==> src/rtl/shared_reg_arbiter_pkg.sv <==
// Shared types and constants for the shared register write-port arbiter.
// Provides the FSM state enum, default sizes and the index-width helper.
package shared_reg_arbiter_pkg;

  localparam int DEF_WIDTH     = 12;
  localparam int DEF_NUM_CORES = 4;
  localparam int DEF_HOLD_MAX  = 8;

  typedef enum logic {
    IDLE = 1'b0,
    OWN  = 1'b1
  } arb_state_t;

  // Width of an index into n items, never below one bit.
  function automatic int idw(input int n);
    return (n <= 1) ? 1 : $clog2(n);
  endfunction

endpackage

==> src/rtl/shared_reg_arbiter_rr_picker.sv <==
// Combinational round-robin search: first set req bit at or above rrPtr.
// Ports: req, rrPtr in; winner index and anyReq out.
module rr_picker
  import shared_reg_arbiter_pkg::*;
#(
  parameter int NUM_CORES = DEF_NUM_CORES,
  parameter int IW        = idw(DEF_NUM_CORES)
) (
  input  logic [NUM_CORES-1:0] req,
  input  logic [IW-1:0]        rrPtr,
  output logic [IW-1:0]        winner,
  output logic                 anyReq
);

  logic [2*NUM_CORES-1:0] dbl;
  logic [NUM_CORES-1:0]   rot;
  logic [IW:0]            sum;

  // Rotate so that bit 0 of rot is core rrPtr; then the lowest
  // set bit of rot is the winner. Downward loop: lowest i wins.
  always_comb begin
    dbl    = {req, req} >> rrPtr;
    rot    = dbl[NUM_CORES-1:0];
    winner = '0;
    anyReq = 1'b0;
    sum    = '0;
    for (int i = NUM_CORES - 1; i >= 0; i--) begin
      if (rot[i]) begin
        anyReq = 1'b1;
        sum    = {1'b0, rrPtr} + (IW+1)'(i);
        if (sum >= (IW+1)'(NUM_CORES))
          sum = sum - (IW+1)'(NUM_CORES);
        winner = sum[IW-1:0];
      end
    end
  end

endmodule

==> src/rtl/shared_reg_arbiter.sv <==
// Round-robin owner arbiter for one shared register write port.
// Ports: clock, rst(n), req/writeEn/dataIn in; grant, ownerId, busy, regWriteEn, regDataIn out.
module shared_reg_arbiter
  import shared_reg_arbiter_pkg::*;
#(
  parameter int WIDTH     = DEF_WIDTH,
  parameter int NUM_CORES = DEF_NUM_CORES,
  parameter int HOLD_MAX  = DEF_HOLD_MAX
) (
  input  logic                       clock,
  input  logic                       rst,
  input  logic [NUM_CORES-1:0]       req,
  input  logic [NUM_CORES-1:0]       writeEn,
  input  logic [NUM_CORES*WIDTH-1:0] dataIn,
  output logic [NUM_CORES-1:0]       grant,
  output logic [idw(NUM_CORES)-1:0]  ownerId,
  output logic                       busy,
  output logic                       regWriteEn,
  output logic [WIDTH-1:0]           regDataIn
);

  localparam int IW = idw(NUM_CORES);
  localparam int HW = idw(HOLD_MAX);
  localparam logic [HW-1:0] HOLD_LAST = HW'(HOLD_MAX - 1);
  localparam logic [IW-1:0] LAST_ID   = IW'(NUM_CORES - 1);

  arb_state_t           state, state_n;
  logic [NUM_CORES-1:0] grant_n;
  logic [IW-1:0]        owner_n;
  logic                 busy_n;
  logic                 wen_n;
  logic [WIDTH-1:0]     data_n;
  logic [IW-1:0]        ptr, ptr_n;
  logic [HW-1:0]        hold, hold_n;

  logic [IW-1:0]        win;
  logic                 any;
  logic [WIDTH-1:0]     din [NUM_CORES];

  for (genvar i = 0; i < NUM_CORES; i++) begin : g_din
    assign din[i] = dataIn[i*WIDTH +: WIDTH];
  end

  rr_picker #(
    .NUM_CORES (NUM_CORES),
    .IW        (IW)
  ) u_pick (
    .req    (req),
    .rrPtr  (ptr),
    .winner (win),
    .anyReq (any)
  );

  always_comb begin
    state_n = state;
    grant_n = grant;
    owner_n = ownerId;
    busy_n  = busy;
    wen_n   = 1'b0;
    data_n  = regDataIn;
    ptr_n   = ptr;
    hold_n  = hold;
    unique case (state)
      IDLE: begin
        if (any) begin
          state_n      = OWN;
          grant_n      = '0;
          grant_n[win] = 1'b1;
          owner_n      = win;
          busy_n       = 1'b1;
          hold_n       = '0;
        end
      end
      OWN: begin
        // Write is still taken on the expiry cycle; a dropped
        // req blocks the owner's write in the same cycle.
        wen_n = writeEn[ownerId] & req[ownerId];
        if (wen_n)
          data_n = din[ownerId];
        if (!req[ownerId] || hold == HOLD_LAST) begin
          state_n = IDLE;
          grant_n = '0;
          busy_n  = 1'b0;
          ptr_n   = (ownerId == LAST_ID) ? '0
                                         : ownerId + 1'b1;
        end else begin
          hold_n = hold + 1'b1;
        end
      end
    endcase
  end

  always_ff @(posedge clock) begin
    if (!rst) begin
      state      <= IDLE;
      grant      <= '0;
      ownerId    <= '0;
      busy       <= 1'b0;
      regWriteEn <= 1'b0;
      regDataIn  <= '0;
      ptr        <= '0;
      hold       <= '0;
    end else begin
      state      <= state_n;
      grant      <= grant_n;
      ownerId    <= owner_n;
      busy       <= busy_n;
      regWriteEn <= wen_n;
      regDataIn  <= data_n;
      ptr        <= ptr_n;
      hold       <= hold_n;
    end
  end

endmodule

==> config.mk <==
export PLATFORM = ihp-sg13g2
export DESIGN_NAME = shared_reg_arbiter
export DESIGN_NICKNAME = d
export VERILOG_FILES = /design/src/rtl/shared_reg_arbiter_pkg.sv /design/src/rtl/shared_reg_arbiter_rr_picker.sv /design/src/rtl/shared_reg_arbiter.sv
export SDC_FILE = /design/constraint.sdc
export NUM_CORES = 1
export LEC_CHECK = 0
export BUFFER_PORTS_ARGS = -buffer_cell sg13g2_buf_1
export CORE_MARGIN = 20
export CORE_UTILIZATION = 40
export CTS_BUF_LIST = sg13g2_buf_16
export DETAILED_ROUTE_END_ITERATION = 6
export GPL_ROUTABILITY_DRIVEN = 0
export HOLD_SLACK_MARGIN = 0.02
export PLACE_DENSITY = 0.76
export SLEW_MARGIN = 20
export SYNTH_ARGS = -nofsm -noshare
export SYNTH_HDL_FRONTEND = slang
export SYNTH_HIERARCHICAL = 1
export SYNTH_SLANG_ARGS = --single-unit
==> constraint.sdc <==
create_clock -name clock -period 1.2 [get_ports clock]
set_input_delay 0.06 -clock clock [delete_from_list [all_inputs] [get_ports clock]]
set_output_delay 0.06 -clock clock [all_outputs]
set_load 0.01 [all_outputs]
Word-level counts from Yosys, hierarchy flattened
Cells that the tools add are included.
{ "totals": {"out_inout_bits": 20, "mem_count": 0, "rom_bits": 0, "input_bits": 58, "ramBits": 0, "reg_bits": 26, "latch_bits": 0, "elab_cells": 77} }
{ "classes": {"reduce_logical": 9, "n_addsub": 9, "n_div": 0, "magnitude_cmp": 8, "n_mul": 0, "eq_ne": 5, "n_shift": 1, "bitwise": 3, "mux": 34} }
{ "op_table": {"columns": ["operator", "n"], "rows": [
  ["$bmux 12 s2", 1],
  ["$mux 12", 2],
  ["$mux 2", 9],
  ["$ge 3x3->1 const B", 4],
  ["$reduce_and 2->1", 6],
  ["$mux 1", 11],
  ["$mux 4", 2],
  ["$pmux 4 s2", 1],
  ["$shr 8x2->4", 1],
  ["$sub 2x1->2 const B", 4],
  ["$add 2x2->3 const B", 2],
  ["$lt 2x3->1 const B", 2],
  ["$mux 3", 2],
  ["$pmux 3 s2", 1],
  ["$bmux 1 s2", 2],
  ["$ne 2x2->1 const B", 2],
  ["$pmux 1 s2", 2],
  ["$add 2x1->3 const B", 1],
  ["$add 3x1->3 const B", 1],
  ["$eq 3x3->1 const B", 1],
  ["$ge 2x3->1 const B", 1],
  ["$not 2->3", 1],
  ["$add 2x1->2 const B", 1],
  ["$demux 1 s2", 1],
  ["other kinds (8)", 8]
]} }

Longest topological paths before layout
Gate-level depths: netlist of the first run.
{ "logic_depth": {"word_depth": 13, "depth_mapped": 7, "mapped_depth_nobuf": 7} }

Cells and area by module
The synthesis of the first run kept the hierarchy.
{ "modules_own_cells": {"columns": ["mod", "cells_per_inst", "area_per_inst_um2", "instances", "seq_area_each_um2"], "rows": [
  ["shared_reg_arbiter", 152, 2968.3, 1, 1273.7],
  ["rr_picker", 13, 130.6, 1, 0.0]
]} }

Worst setup path before layout of the first run
No wires, ideal clock.
{ "synth_path": {"path_type": "register -> register", "start": "reg ownerId[0]", "end": "reg regDataIn[0]", "path_slack_ns": -0.009, "path_stages_with_launch": 7, "t_required_ns": 1.078, "n_path_buf": 2, "period_less_slack_ns": 1.209, "arrival_ns": 1.087, "setup_ns": 0.122, "path_cell_list": "dfrbpq_1 > buf_16 > mux2_1 > a22oi_1 > nand2b_2 > buf_8 > mux2_1"} }
{ "synth_between": {"elab_chain_cells": 4, "elab_cells_between_ends": 10, "classes_between": "mux (7); bitwise (2); reduce/logical (1)"} }
{ "synth_lines": {"columns": ["element", "line", "source"], "rows": [
  ["start: declaration", "shared_reg_arbiter.sv:16", "output logic [idw(NUM_CORES)-1:0] ownerId,"],
  ["start signal: assignment", "shared_reg_arbiter.sv:106", "ownerId <= owner_n;"],
  ["$bmux 1 s2 / $not 2->3 (equally long branches)", "shared_reg_arbiter.sv:77, shared_reg_arbiter.sv:79", null],
  ["$mux 1 (not written as such) / $bmux 12 s2 (equally long branches)", "shared_reg_arbiter.sv:77, shared_reg_arbiter.sv:79", null],
  ["$and 1x1->1 / $mux 12 (equally long branches)", "shared_reg_arbiter.sv:77, shared_reg_arbiter.sv:79", null],
  ["$reduce_and 2->1 (no line) / $mux 12 (equally long branches)", null, null],
  ["end signal: assignment", "shared_reg_arbiter.sv:109", "regDataIn <= data_n;"],
  ["end: declaration", "shared_reg_arbiter.sv:19", "output logic [WIDTH-1:0] regDataIn"]
]} }
Several ways; a longest one is shown, not always the timed one. The select of a mux whose other input is x is not followed.
A chain may end at the register's enable or synchronous reset.

Worst setup path after layout of the first run
{ "layout_path": {"start": "reg ownerId[0]", "end": "reg regDataIn[2]"} }
Same word-level chain as after synthesis.

==> impl_metrics.yaml, run 1 <==
grt:
  grt_pass1_vias: 1496
  grt_max_degree: 9
  track_usage_pct: 5.70
  grt_use_metal3_pct: 7.81
  antenna_found_initial: 0
  gr-total-overflow: 0
  grt_busiest_layer: "Metal2"
  grtUsagemetal4_pct: 0
  grtUsagemetal2_pct: 16.0
  grt_pass1_wl_mm: 9.98
setup_path:
  critPathKind: "flip-flop to flip-flop"
  cp_max_fo: 7
  worstReg2RegEnd: "regDataIn[2]"
  crit_required_ps: 1210
  cp.arrival_ps: 1130
  reg2reg_depth: 4
  ff2ff_setup_slack_ps: 80
  r2r_start: "ownerId[0]"
  endpoint_kind: "flip-flop"
  crit_path_start_kind: "flip-flop"
die:
  start_util_pct: 42.4
  ios: 78
  die-width_um: 128
  taps: 0
  rows: 22
  die_area_mm2: 0.0164
  core_area_mm2: 0.00730
  die_h_um: 128
timing:
  tns_ps: 0
  fin_ws_ps: 83.5
  fin_hold_ws_ps: 180
  drv_slew: 0
  rsz0062_at_grt: "false"
  finClkSkew_ps: 2.27
  hold_viol: 0
  drv_fanout: 0
  tightestPinTransition_ps: 288
  period_minus_slack_ps: 1120
  relSlewSlack_pct: 88.5
  setup_violations: 0
  finalCritPeriodShare_pct: 93.0
  max_freq_ghz: 0.896
pwr:
  seqPwrFrac_pct: 50.5
  p_leak_nw: 221
  power_density_mw_per_mm2: 612
  finalPower_mw: 2.50
  p_int_mw: 2.06
  pwr-share-clk_pct: 34.8
  combPwrFrac_pct: 14.7
  p_switching_mw: 0.434
  ir_worst_vdd_mv: 3.51
  netSwitchingFraction_pct: 17.4
logic_synthesis:
  syn_area_mm2: 0.00310
  synthTopCellsByCount: "30 x and2_1, 26 x dfrbpq_1, 16 x mux2_1"
  ys_ff_latch: 26
  synth_area_leader_cell: "dfrbpq_1"
  synthTopCellsByArea: "dfrbpq_1 41%, mux4_1 16%, mux2_1 9.4%"
  ys.flop_type: "dfrbpq_1"
  yosysMostFrequentCell: "and2_1"
  ys_seq_area_share_pct: 41.1
  syn_inst: 165
  yosys_warnings: 4
  synth_top_cell_area_share_pct: 41.1
  syn_avg_cell_area_um2: 18.8
  yosysUniqueCellTypes: 29
placement:
  dp_hpwl_mm: 5.72
  pre_cts_ws_ps: 50.7
  io_buffer_count: 77
route:
  drc: 0
  viasPerCell: 4.94
  drtPass1Iterations: 4
  wl_per_cell_um: 23.8
  drt-total-wl_mm: 6.67
  drtIter0Drc: 41
  drtAntennaViolNets: 0
  num_vias: 1383
clock_tree:
  cts_max_level: 2
  cts_sinks: 26
  postCtsSetupRepairBufs: 0
  clk_latency_ps: 140
  cts-hold-fix-buffers: 0
  cts_resized: 0
  cts_buffers: 5
  cts_root_buffer: "buf_16"
  clk_pin_slew_worst_paths_ps: 20
  cts_buffer_depth: 2
  tritoncts: "built"
hold_path:
  hp-class: "primary input to flip-flop"
  min_to: "hold[0]"
  min_from: "rst"
  hold_depth: 3
layout:
  drive_gt1_share_pct: 4.29
  layout.nets: 337
  antennaDiodeCount: 0
  area_growth_pct: 31.7
outcome:
  status: "finished clean"
job:
  drv_cap: 0
==> registers in the layout, summed over array words and instances, names as in the netlist <==
register and count:
regWriteEn 1, hold 3, ptr 2, state 1
ownerId 2, grant 4, regDataIn 12, busy 1
==> per-layer routing <==
metal	share of wire [%]	vias up	routed length, µm
Metal4	0.66	0	44
Metal5	0	-	0
Metal2	62	551	4140
Metal1	-	821	-
Metal3	37	11	2490
==> power by group through the flow <==
stage	clock (mW)	combinational, mW	sequential (mW)
final	0.870	0.366	1.26
after global routing	0.922	0.403	1.27
after CTS	0.887	0.368	1.26
after detailed placement	0	0.366	1.27
after global placement	0	0.359	1.27
after floorplan	0	0.264	1.27
==> how the worst max path moves through the flow <==
stage / start / to / slack [ps] / cells after the start
6_report: ownerId[0] / regDataIn[2] / 80 / 4
5_1_grt: ownerId[0] / regDataIn[2] / 30 / 5
3_3_place_gp: ownerId[0] / regDataIn[10] / 110 / 4
2_1_floorplan: ownerId[0] / regDataIn[0] / 40 / 6
4_1_cts: ownerId[0] / regDataIn[2] / 80 / 4
3_5_place_dp: req[1] / grant[1] / 50 / 8
==> stage by stage <==
| step | cell area [µm²] | utilization, % | cells |
|---|---|---|---|
| after global placement | 3830 | 52.4 | 271 |
| after global routing | 4080 | 55.9 | 280 |
| after detailed placement | 3830 | 52.4 | 271 |
| after floorplan | 3280 | - | 190 |
| final | 4080 | 55.9 | 280 |
| after CTS | 4070 | 55.8 | 279 |
==> cells in the final DEF, fill, tap and decap left out, types with 2 or more instances in the layout <==
cell	count
and2_1	30
dfrbpq_1	25
buf_2	2
mux2_1	16
o21ai_1	9
a21o_1	2
and3_1	2
or2_1	2
a21oi_1	12
nor3_1	3
a221oi_1	2
inv_1	12
nor2_1	6
buf_16	5
nand2b_1	3
mux4_1	13
nand2_1	6
buf_1	89
nor2b_1	5
tiehi	26
==> cells by family after synthesis <==
group / after synthesis / synth area share (%)
AOI/OAI and AO/OA: 26 / 8.25
DFF: 26 / 41.1
and+or+nand+nor: 63 / 18.8
muxes: 29 / 25.4
other: 1 / 0.234
xor gates and xnor gates: 1 / 0.468
buffers and inverters: 19 / 5.80
==> cell type report <==
type | count | area (µm²)
fill | 415 | 3220
multi-input combinational | 119 | 1640
timing repair buffer | 92 | 688
inverter | 9 | 49.0
clock buffer | 5 | 227
tie | 26 | 189
clock inverter | 3 | 16.3
sequential | 26 | 1280
==> critical path, stage by stage (launching register included) <==
cell      delay [ps]
dfrbpq_2         230
buf_1            280
mux4_1           300
and2_1            80
mux2_1           110
(Power assumes the default switching activity.)
==> run 2, diff against run 1 <==
==> constraint.sdc (replaced) <==
create_clock -name clock -period 1 [get_ports clock]
set_input_delay 0.05 -clock clock [delete_from_list [all_inputs] [get_ports clock]]
set_output_delay 0.05 -clock clock [all_outputs]
set_load 0.01 [all_outputs]
==> run 2 against run 1 <==
  * Non-clock buffer count up 12
  * Largest power group unchanged
  * Combinational power up 33%
  * Die area unchanged
  * Count of clock-buffer cells in the layout unchanged
  * Highest routed layer unchanged
  * The run now ends with setup timing unresolved
==> impl_metrics.yaml, run 2 (synthesized netlist as in run 1, its figures left out) <==
outcome:
  status: "complete, but fails checks"
  violations: "setup timing"
setup_path:
  crit_required_ps: 1020
  r2r_start: "ownerId[0]"
  worstReg2RegEnd: "regDataIn[4]"
  cp.arrival_ps: 1030
  ff2ff_setup_slack_ps: -10
  crit_path_start_kind: "flip-flop"
  cp-endpoint: "regDataIn[4]"
  endpoint_kind: "flip-flop"
  critPathLaunch: "ownerId[0]"
  critPathKind: "flip-flop to flip-flop"
  reg2reg_depth: 5
  cp_max_fo: 8
timing:
  tightestPinTransition_ps: 154
  fin_hold_ws_ps: 201
  fin_ws_ps: -11.9
  relSlewSlack_pct: 93.9
  period_minus_slack_ps: 1010
  setup_violations: 9
  finClkSkew_ps: 1.64
  finalCritPeriodShare_pct: 101
  drv_slew: 0
  max_freq_ghz: 0.988
  hold_viol: 0
  drv_fanout: 0
  tns_ps: -58.9
  rsz0062_at_grt: "true"
die:
  die_area_mm2: 0.0164
  ios: 78
  core_area_mm2: 0.00730
  start_util_pct: 42.4
  die_h_um: 128
  rows: 22
  taps: 0
  die-width_um: 128
layout:
  final_cell_mix: "92 x buf_1, 30 x and2_1, 26 x tiehi, 24 x dfrbpq_1, 16 x mux2_1"
  top_regs: "regDataIn x12, grant x4, hold x3"
  area_growth_pct: 37.8
  fillerInstances: 410
  largest_reg_flops: 12
  antennaDiodeCount: 0
  layout.nets: 349
  top_register: "regDataIn"
  final_common_cell: "buf_1"
  drive_gt1_share_pct: 11.3
grt:
  gr-total-overflow: 0
  track_usage_pct: 6.06
  grt_max_degree: 9
  grt_pass1_wl_mm: 10.5
  grt_pass1_vias: 1536
  antenna_found_initial: 0
placement:
  dp_hpwl_mm: 5.99
  io_buffer_count: 77
  pre_cts_ws_ps: -51.2
pwr:
  finalPower_mw: 3.05
  power_density_mw_per_mm2: 715
  p_leak_nw: 212
  ir_worst_vdd_mv: 6.34
route:
  drtAntennaViolNets: 0
  wl_per_cell_um: 24.3
  viasPerCell: 5.15
  drc: 0
  drt-total-wl_mm: 7.08
  drtPass1Iterations: 4
  num_vias: 1504
  drtIter0Drc: 29
clock_tree:
  cts-hold-fix-buffers: 0
  clk_latency_ps: 140
  cts_buffers: 5
  cts_buffer_depth: 2
  cts_root_buffer: "buf_16"
  cts_max_level: 2
  cts_sinks: 26
  tritoncts: "built"
  clk_pin_slew_worst_paths_ps: 20
hold_path:
  hp-class: "primary input to flip-flop"
job:
  drv_cap: 0
run 2: changes by cell type in the layout (fill, tap and decap cells not counted), sizes merged:
cell / previous run / this run
buf: 97 / 109
run 2: layer usage:
layer / global-route usage, % / routed length (µm) / part of all wire, %
Metal3: 8.50 / 2710 / 38
Metal4: 0.437 / 127 / 1.8
Metal2: 16.3 / 4240 / 60
Metal5: 0 / 0 / 0
run 2: how the worst min path moves through the flow:
stage	from	end	slack [ps]	cells past startpoint
floorplan	regWriteEn	regWriteEn	220	0
global placement	regWriteEn	regWriteEn	290	1
detailed placement	regWriteEn	regWriteEn	290	1
CTS	rst	hold[1]	200	3
global route	rst	hold[1]	230	3
finish	rst	hold[1]	200	3
run 2: what timing repair did:
item	in CTS	in global routing
endpoints found under the hold margin	0	0
gates resized for setup	8	9
setup buffers	2	3
endpoints found under the setup margin	17	20
pin swaps	2	8
run 2: final cells by class:
class,count,area (µm²),area share [%]
inverters,9,52.6,1.23
repair buffers,104,826,19.3
tie cells,26,189,4.42
multi-input cells,119,1680,39.4
clock inverters,3,16.3,0.382
flip-flops and latches,26,1280,29.9
clock buffers,5,227,5.31
run 2: through the flow:
stage,util [%],area [µm²],cells
finish,58.4,4270,292
global route,58.4,4270,292
detailed placement,53.6,3910,279
global placement,53.6,3910,279
floorplan,-,3280,190
CTS,57.7,4210,289
run 2: power breakdown:
group	switching, mW	internal [mW]	total, mW
clock network	0.314	0.737	1.05
registers	0.0256	1.49	1.51
logic	0.206	0.282	0.488
total	0.546	2.51	3.05
run 2: critical path, cell delays in order (launching register included):
cell,delay (ps)
dfrbpq_2,200
mux2_1,190
a22oi_1,110
nand2b_2,140
buf_8,100
mux2_1,150
==> run 3, diff against run 2 <==
--- a/config.mk
+++ b/config.mk
@@ -12,7 +12,8 @@
 export DETAILED_ROUTE_END_ITERATION = 6
 export GPL_ROUTABILITY_DRIVEN = 0
 export HOLD_SLACK_MARGIN = 0.02
-export PLACE_DENSITY = 0.76
+export PLACE_DENSITY = 0.73
+export REMOVE_ABC_BUFFERS = 1
 export SLEW_MARGIN = 20
 export SYNTH_ARGS = -nofsm -noshare
 export SYNTH_HDL_FRONTEND = slang
==> constraint.sdc (replaced) <==
create_clock -name clock -period 1.2 [get_ports clock]
set_input_delay 0.06 -clock clock [delete_from_list [all_inputs] [get_ports clock]]
set_output_delay 0.06 -clock clock [all_outputs]
set_load 0.01 [all_outputs]
==> run 3 against run 2 <==
  * The flow now finishes without violations
  * Wire length increased by 0.47%
  * Worst setup slack improved by 110 ps
  * Total power decreased by 18%
  * Combinational power fell by 21%
  * Fmax fell by 8.4%
  * Hold slack lost 2.6 ps
  * Global-route usage decreased by 0.069 points
  * Critical path depth unchanged
  * Sequential power decreased by 17%
  * Cell area decreased by 3.6%
==> impl_metrics.yaml, run 3 (synthesized netlist as in run 1, its figures left out) <==
setup_path:
  ff2ff_setup_slack_ps: 100
  worstReg2RegEnd: "regDataIn[9]"
  crit_path_start_kind: "flip-flop"
  cp.arrival_ps: 1120
  cp_max_fo: 8
  reg2reg_depth: 5
  critPathKind: "flip-flop to flip-flop"
  endpoint_kind: "flip-flop"
  r2r_start: "ownerId[0]"
  crit_required_ps: 1220
hold_path:
  min_to: "hold[1]"
  min_from: "rst"
  hold_depth: 3
  hp-class: "primary input to flip-flop"
layout:
  largest_reg_flops: 12
  final_common_cell: "buf_1"
  finalNonFillerCells: 278
  top_register: "regDataIn"
  final_util_pct: 56.4
  area_growth_pct: 32.8
  drive_gt1_share_pct: 5.40
  layout.nets: 336
  antennaDiodeCount: 0
  top_regs: "regDataIn x12, grant x4, hold x3"
  final_area_mm2: 0.00412
  final_cell_mix: "85 x buf_1, 30 x and2_1, 26 x dfrbpq_1, 26 x tiehi, 16 x mux2_1"
placement:
  dp_hpwl_mm: 6.12
  io_buffer_count: 77
  post_dp_cell_area_mm2: 0.00388
  dp_cells: 271
timing:
  drv_slew: 0
  tightestPinTransition_ps: 257
  rsz0062_at_grt: "false"
  finalCritPeriodShare_pct: 92.0
  setup_violations: 0
  period_minus_slack_ps: 1100
  finClkSkew_ps: 0.814
  drv_fanout: 0
  max_freq_ghz: 0.905
  relSlewSlack_pct: 89.8
  hold_viol: 0
clock_tree:
  cts_root_buffer: "buf_16"
  cts_sinks: 26
  clk_pin_slew_worst_paths_ps: 20
  cts_buffer_depth: 2
  clk_latency_ps: 140
  cts_resized: 0
  tritoncts: "built"
  postCtsSetupRepairBufs: 0
  cts-hold-fix-buffers: 0
  cts_buffers: 5
  cts_max_level: 2
die:
  die_h_um: 128
  die-width_um: 128
  taps: 0
  ios: 78
  core_area_mm2: 0.00730
  die_area_mm2: 0.0164
  start_util_pct: 42.4
  rows: 22
job:
  drv_cap: 0
grt:
  grt_pass1_wl_mm: 10.6
  grt_pass1_vias: 1538
  antenna_found_initial: 0
  track_usage_pct: 5.99
  grt_max_degree: 9
  gr-total-overflow: 0
route:
  drc: 0
  num_vias: 1438
  drtPass1Iterations: 4
  wl_per_cell_um: 25.6
  metal3_wirelength_mm: 3.35
  drtAntennaViolNets: 0
  wl_metal2_mm: 3.74
  route.metal4.wl_um: 30
  drtIter0Drc: 53
  drt-total-wl_mm: 7.12
  viasPerCell: 5.17
pwr:
  p_leak_nw: 220
  ir_worst_vdd_mv: 13.0
  power_density_mw_per_mm2: 611
  finalPower_mw: 2.52
outcome:
  status: "finished clean"
==> run 3: changes by cell type in the layout (fill, tap and decap cells not counted), sizes merged <==
cell / previous run / this run
buf: 109 / 96
inv: 12 / 11
==> run 3: worst max-delay path by stage <==
stage | from | to | slack [ps] | cells past startpoint
4_1_cts | ownerId[0] | regDataIn[9] | 90 | 5
3_3_place_gp | ptr[0] | grant[2] | 140 | 7
6_report | ownerId[0] | regDataIn[9] | 100 | 5
2_1_floorplan | ownerId[0] | regDataIn[0] | -380 | 4
3_5_place_dp | ownerId[0] | regDataIn[9] | 90 | 5
5_1_grt | ptr[1] | grant[1] | 30 | 6
==> run 3: area by class of cell <==
cell class	instances	area (µm²)
flip-flops and latches	26	1270
inverters	9	49.0
clock inverters	2	10.9
tie cells	26	189
clock buffers	5	227
multi-input cells	119	1640
fillers	417	3190
repair buffers	91	726
==> run 3: metrics by stage <==
step           hold WS [ps]  setup WS, ps  TNS (ps)
2_1_floorplan           147          -383     -6560
3_3_place_gp            294           140         0
3_5_place_dp            294          94.3         0
4_1_cts                 194          87.9         0
5_1_grt                 213          32.7         0
6_report                199          95.6         0
==> run 3: power by group <==
group          switching [mW]  total, mW  internal (mW)
clock                   0.257      0.869          0.612
sequential             0.0229       1.26           1.24
combinational           0.168      0.386          0.218
==> run 3: critical path, cell delays in order, from the launching register on <==
cell and delay, ps:
dfrbpq_1 240, mux2_1 200, a22oi_1 100, nand2b_2 170, buf_8 110, mux2_1 160
==> run 3: metal layers <==
layer	vias to the layer above	global-route usage, %	part of all wire (%)
Metal4	0	0	0.42
Metal1	823	-	-
Metal2	611	15.0	53
Metal5	-	0	0
Metal3	4	9.56	47
